===== config.mk =====
export PLATFORM = ihp-sg13g2
export DESIGN_NAME = seven_segment_scan_controller
export DESIGN_NICKNAME = d
export VERILOG_FILES = /design/src/rtl/seven_segment_scan_controller.sv
export SDC_FILE = /design/constraint.sdc
export NUM_CORES = 1
export LEC_CHECK = 0
export CORE_ASPECT_RATIO = 1.5
export CORE_MARGIN = 22
export CORE_UTILIZATION = 30
export CTS_BUF_LIST = sg13g2_buf_16
export CTS_CLUSTER_DIAMETER = 30
export DETAILED_ROUTE_END_ITERATION = 10
export DONT_BUFFER_PORTS = 1
export PLACE_DENSITY_LB_ADDON = 0.15
export SLEW_MARGIN = 40
export SYNTH_ARGS = -nofsm -noshare
export SYNTH_HDL_FRONTEND = slang
export SYNTH_SLANG_ARGS = --single-unit
export TNS_END_PERCENT = 30

===== constraint.sdc =====
create_clock -name clock -period 3.4 [get_ports clock]
set_input_delay 0.68 -clock clock [delete_from_list [all_inputs] [get_ports clock]]
set_output_delay 0.68 -clock clock [all_outputs]
set_load 0.02 [all_outputs]

===== src/rtl/seven_segment_scan_controller.sv =====
// seven_segment_scan_controller
// Time-multiplexed scan controller for a common-anode seven-segment display.
// Each digit gets a blanking gap followed by a PWM-gated drive slot. New digit
// values are captured into a shadow register and go live only at frame start.
`timescale 1ns/1ps

module seven_segment_scan_controller #(
    parameter int DIGITS       = 4,
    parameter int SLOT_WIDTH   = 8,
    parameter int BLANK_CYCLES = 4,
    parameter int BRIGHT_WIDTH = 4
) (
    input  logic                    clock,
    input  logic                    reset,
    input  logic                    enable,
    input  logic [4*DIGITS-1:0]     digitValues,
    input  logic                    load,
    input  logic [BRIGHT_WIDTH-1:0] brightness,
    output logic                    loadAck,
    output logic [DIGITS-1:0]       anodes,
    output logic [6:0]              segments,
    output logic                    frameStart
);

    localparam int DIGIT_BITS   = (DIGITS > 1) ? $clog2(DIGITS) : 1;
    localparam int BLANK_BITS   = (BLANK_CYCLES > 1) ? $clog2(BLANK_CYCLES) : 1;
    localparam int BRIGHT_SHIFT = SLOT_WIDTH - BRIGHT_WIDTH;

    localparam logic [DIGIT_BITS-1:0] LAST_DIGIT = DIGIT_BITS'(DIGITS - 1);
    localparam logic [BLANK_BITS-1:0] LAST_BLANK = BLANK_BITS'(BLANK_CYCLES - 1);
    localparam logic [SLOT_WIDTH-1:0] LAST_SLOT  = '1;

    // Elaboration-time sanity checks on the parameter set
    if (DIGITS < 2) begin : g_bad_digits
        $error("DIGITS must be at least 2");
    end
    if (BLANK_CYCLES < 1) begin : g_bad_blank
        $error("BLANK_CYCLES must be at least 1");
    end
    if (BRIGHT_WIDTH > SLOT_WIDTH) begin : g_bad_bright
        $error("BRIGHT_WIDTH must not exceed SLOT_WIDTH");
    end

    typedef enum logic [1:0] {
        IDLE,
        BLANK,
        DRIVE
    } state_t;

    state_t                  state;
    state_t                  state_next;
    logic [DIGIT_BITS-1:0]   digit;
    logic [DIGIT_BITS-1:0]   digit_next;
    logic [BLANK_BITS-1:0]   blank_count;
    logic [BLANK_BITS-1:0]   blank_next;
    logic [SLOT_WIDTH-1:0]   slot_count;
    logic [SLOT_WIDTH-1:0]   slot_next;
    logic                    frame_start_next;

    logic [4*DIGITS-1:0]     shadow;
    logic [4*DIGITS-1:0]     active;
    logic [4*DIGITS-1:0]     active_next;
    logic                    pending;
    logic                    commit;
    logic [SLOT_WIDTH-1:0]   threshold;
    logic                    drive_on;
    logic [3:0]              nibble_next;
    logic [DIGITS-1:0]       anodes_next;
    logic [6:0]              segments_next;

    // Standard hex font, active-low gfedcba
    function automatic logic [6:0] hex_to_segments(input logic [3:0] value);
        logic [6:0] pattern;
        case (value)
            4'h0:    pattern = 7'b1000000;
            4'h1:    pattern = 7'b1111001;
            4'h2:    pattern = 7'b0100100;
            4'h3:    pattern = 7'b0110000;
            4'h4:    pattern = 7'b0011001;
            4'h5:    pattern = 7'b0010010;
            4'h6:    pattern = 7'b0000010;
            4'h7:    pattern = 7'b1111000;
            4'h8:    pattern = 7'b0000000;
            4'h9:    pattern = 7'b0010000;
            4'hA:    pattern = 7'b0001000;
            4'hB:    pattern = 7'b0000011;
            4'hC:    pattern = 7'b1000110;
            4'hD:    pattern = 7'b0100001;
            4'hE:    pattern = 7'b0000110;
            default: pattern = 7'b0001110;
        endcase
        return pattern;
    endfunction

    // Scan state, digit index and the blank/slot counters
    always_ff @(posedge clock or posedge reset) begin
        if (reset) begin
            state       <= IDLE;
            digit       <= '0;
            blank_count <= '0;
            slot_count  <= '0;
        end else begin
            state       <= state_next;
            digit       <= digit_next;
            blank_count <= blank_next;
            slot_count  <= slot_next;
        end
    end

    // Next-state logic: blank gap, drive slot, digit advance and frame wrap
    always_comb begin
        state_next       = state;
        digit_next       = digit;
        blank_next       = blank_count;
        slot_next        = slot_count;
        frame_start_next = 1'b0;

        if (!enable) begin
            state_next = IDLE;
            digit_next = '0;
            blank_next = '0;
            slot_next  = '0;
        end else begin
            case (state)
                IDLE: begin
                    state_next       = BLANK;
                    digit_next       = '0;
                    blank_next       = '0;
                    slot_next        = '0;
                    frame_start_next = 1'b1;
                end
                BLANK: begin
                    if (blank_count == LAST_BLANK) begin
                        state_next = DRIVE;
                        blank_next = '0;
                        slot_next  = '0;
                    end else begin
                        blank_next = blank_count + 1'b1;
                    end
                end
                DRIVE: begin
                    if (slot_count == LAST_SLOT) begin
                        state_next = BLANK;
                        slot_next  = '0;
                        blank_next = '0;
                        if (digit == LAST_DIGIT) begin
                            digit_next       = '0;
                            frame_start_next = 1'b1;
                        end else begin
                            digit_next = digit + 1'b1;
                        end
                    end else begin
                        slot_next = slot_count + 1'b1;
                    end
                end
                default: begin
                    state_next = IDLE;
                    digit_next = '0;
                    blank_next = '0;
                    slot_next  = '0;
                end
            endcase
        end
    end

    // Output pre-decode from next-state values so the pins are registered
    always_comb begin
        commit      = frame_start_next && pending;
        active_next = commit ? shadow : active;
        threshold   = SLOT_WIDTH'(brightness) << BRIGHT_SHIFT;
        drive_on    = (state_next == DRIVE) && (slot_next < threshold);

        nibble_next = '0;
        for (int unsigned i = 0; i < DIGITS; i++) begin
            if (digit_next == DIGIT_BITS'(i)) begin
                nibble_next = active_next[4*i +: 4];
            end
        end

        anodes_next = '1;
        for (int unsigned i = 0; i < DIGITS; i++) begin
            if (drive_on && (digit_next == DIGIT_BITS'(i))) begin
                anodes_next[i] = 1'b0;
            end
        end

        segments_next = (state_next == IDLE) ? '1 : hex_to_segments(nibble_next);
    end

    // Load handshake, commit at frame start, and registered pin outputs
    always_ff @(posedge clock or posedge reset) begin
        if (reset) begin
            shadow     <= '0;
            active     <= '0;
            pending    <= 1'b0;
            loadAck    <= 1'b0;
            frameStart <= 1'b0;
            anodes     <= '1;
            segments   <= '1;
        end else begin
            active     <= active_next;
            loadAck    <= commit;
            frameStart <= frame_start_next;
            anodes     <= anodes_next;
            segments   <= segments_next;
            // pending at the start of the cycle decides capture, so a load on
            // the commit edge itself is dropped
            if (commit) begin
                pending <= 1'b0;
            end else if (load && !pending) begin
                shadow  <= digitValues;
                pending <= 1'b1;
            end
        end
    end

endmodule


==> metrics.md <==
| Metric | Value |
|---|---|
| Status | `complete, but fails checks` |
| Failing checks | `fanout limit` |
| Number of diodes | `0` |
| GRT overflow | `0` |
| Final Cycle Share | `68.5%` |
| CTS resizes | `0` |
| RSZ-0062 raised after global routing | `no` |
| CTS Sinks | `60` |
| Crit path from | `slot_count[0]$_DFFE_PP0P_` |
| Tap Count | `0` |
| Hold Fails Final Rpt | `0` |
| Inserted Clock Buffers | `17` |
| Skew-Pair Late Insertion Delay | `210 ps` |
| Flops & latches, synth | `60` |
| Mapped cell area | `0.00533 mm2` |
| Most common cell after layout, fill and taps aside | `dfrbpq_1` |
| Bufs on Longest Clock Path | `2` |
| Die Span X | `around 150 um` |
| Net Sw Power | `0.477 mW` |
| Combinational power share | `12.4%` |
| DR DRC count | `0` |
| Final Max Tran Viols | `0` |
| Peak VDD IR | `6.91 mV` |
| P_leak | `758 nW` |
| I/O pins | `37` |
| Clock root buffer | `buf_16` |
| Drt pass-1 iters | `4` |
| R2r startpoint | `slot_count[0]$_DFFE_PP0P_` |
| Worst slew margin | `84.4%` |
| Final min period | `2330 ps` |
| Row Count | `43` |
| Vias in the first global route | `2149` |
| Setup TNS | `0 ps` |
| Routed WL | `~9.7 mm` |
| Seq pwr share | `48.7%` |
| P_int | `2.06 mW` |
| Syn_nets | `301` |
| PortBufs | `0` |
| Ys Warns | `1` |
| TritonCTS clock tree | `done` |
| Post-synth cell types | `32` |
| Initial Util | `slightly above 30%` |
| Min Hold Slack | `285 ps` |
| Largest net degree at the start of global routing | `17` |
| WS Path Type | `reg2reg` |
| Placed inst area | `0.00533 mm2` |
| Post-Synthesis Cells | `277` |
| Clock skew | `6.68 ps` |
| Worst EP arrival | `2400 ps` |
| F_max | `approximately 430 MHz` |
| Layout cell share with drive strength beyond 1 | `8.22%` |
| Synthesis-to-layout area growth | `14.9%` |
| Via/cell ratio | `6.69` |
| Avg Inst Size Synth | `19.3 um2` |
| Overall power | `2.54 mW` |
| Initial DRC count | `52` |
| Required @ worst endpoint | `~3500 ps` |
| Final layout net count | `326` |
| Final Wtd Congestion | `0.498` |
| Reg clk slew, reported paths | `20 ps` |
| Max Fanout on Critical Path | `8` |
| Worst r2r dst | `segments[1]$_DFF_PP1_` |
| Crit path to | `segments[1]$_DFF_PP1_` |
| Drt wl/cell | `approximately 32 um` |
| H-tree levels | `4` |
| Setup violators final | `0` |
| R2R depth | `10` |
| Max-fanout violation count | `1` |
| Post-route ant nets | `0` |
| Chip Height | `207 um` |
| Clk pwr share | `between 30% and 40%` |
| FF-to-FF setup slack | `1070 ps` |
| HPWL after detailed placement | `7.57 mm` |
| Post-route cell area | `0.00613 mm2` |
| PD cells | `about 410 mW/mm2` |
| Slew at the pin with the worst max-slew slack | `~390 ps` |
| Commonest cells after routing, fill and taps aside | `dfrbpq_1, mux2_1, inv_1` |
| Setup Fix Bufs, Post-CTS | `0` |
| Worst setup SP type | `flop` |
| Min-Delay Path Class | `reg2reg` |
| GR Util All Layers | `4.49%` |
| Hold Buf Count CTS | `0` |
| CP Capture Type | `flop` |
| HP Start | `blank_count[1]$_DFFE_PP0P_` |
| Max Cap Viol | `0` |
| Initial antenna violation count | `0` |
| Core Region | `0.0176 mm2` |
| Switching share of power | `a little under a fifth` |
| First-pass GRT wire length | `between 15 and 20 mm` |
| Die area | `between 0.03 and 0.04 mm2` |
| DR vias | `around 2000` |
| Sequential cell area fraction in the yosys report | `55.1%` |
-- worst max-delay path, cell delays in order, from the launching register on --
cell,delay (ps)
dfrbpq_1,230
and4_1,280
nand4_1,260
a21oi_2,290
buf_1,250
mux4_1,280
nand2_1,70
nand2_2,120
or2_2,180
xnor2_1,100
a221oi_1,120
-- worst min path at each step --
stage | to | slack (ps) | cells after the start
global placement | blank_count[1]$_DFFE_PP0P_ | 280 | 2
CTS | blank_count[1]$_DFFE_PP0P_ | 280 | 2
finish | blank_count[1]$_DFFE_PP0P_ | 290 | 2
global route | blank_count[1]$_DFFE_PP0P_ | 310 | 2
floorplan | blank_count[1]$_DFFE_PP0P_ | 260 | 2
detailed placement | blank_count[1]$_DFFE_PP0P_ | 280 | 2
-- cell type report --
type,instances,area (um2)
repair buffers,17,123
multi-input cells,180,2130
flip-flops and latches,60,2940
clock inverters,4,21.8
inverters,26,143
clock buffers,17,771
fillers,1117,11500
-- cell families (layout without fill, tap and decap cells) --
logic type	Yosys count	in the layout	share of synthesized area, %
AND/OR/NAND/NOR	87	87	14.5
multiplexers	40	40	15.1
XOR/XNOR	2	2	0.544
flip-flops	60	60	55.1
AO/OA/AOI/OAI	51	51	9.76
buffers and inverters	37	64	5.00
-- through the flow --
step	utilization (%)	cells	setup WS (ps)
after global placement	30.3	283	1090
final	34.7	304	1070
after floorplan	-	277	1290
after detailed placement	30.3	283	1070
after global routing	34.7	304	828
after CTS	34.7	304	1050
-- sequential cells by signal, indices dropped and copies added (netlist names) --
register and cells:
active 16, anodes 4, blank_count 2, digit 2, frameStart 1, loadAck 1
pending 1, segments 7, shadow 16, slot_count 8, state 2
-- per-layer routing --
layer / vias up / wire, um / GRT usage, %
Metal2: 935 / 5570 / 11.8
Metal3: 28 / 4020 / 6.86
Metal1: 1071 / - / -
Metal5: - / 0 / 0
Metal4: 0 / 137 / 0
-- cell usage after synthesis --
library cell / n / area, um2
xnor2_1: 2 / 29.0
mux2_1: 35 / 635
a21oi_2: 1 / 14.5
a21o_1: 5 / 63.5
and2_1: 10 / 90.7
buf_2: 2 / 18.1
inv_1: 25 / 136
and3_1: 3 / 38.1
nor3_1: 3 / 27.2
nand4_1: 8 / 87.1
a22oi_1: 10 / 108
a221oi_1: 3 / 43.5
or2_2: 1 / 10.9
buf_1: 6 / 43.5
and4_1: 2 / 29.0
dfrbpq_1: 60 / 2940
nor2_2: 1 / 10.9
o21ai_1: 15 / 136
nor2_1: 18 / 131
nand3_1: 4 / 36.3
nand2b_1: 3 / 27.2
buf_8: 2 / 47.2
inv_2: 1 / 7.26
a21oi_1: 17 / 154
buf_4: 1 / 14.5
nand2_1: 23 / 167
or2_1: 1 / 9.07
or4_1: 2 / 29.0
nor2b_1: 5 / 45.4
mux4_1: 4 / 152
nand2_2: 3 / 32.7
mux2_2: 1 / 20.0
-- power by group through the flow --
| stage | clock [mW] | combinational, mW | sequential, mW |
|---|---|---|---|
| 2_1_floorplan | 0 | 0.267 | 1.22 |
| 3_3_place_gp | 0 | 0.317 | 1.24 |
| 3_5_place_dp | 0 | 0.318 | 1.24 |
| 4_1_cts | 0.999 | 0.320 | 1.24 |
| 5_1_grt | 1.03 | 0.351 | 1.25 |
| 6_report | 0.986 | 0.314 | 1.24 |
Power figures use the tool's default switching activity.
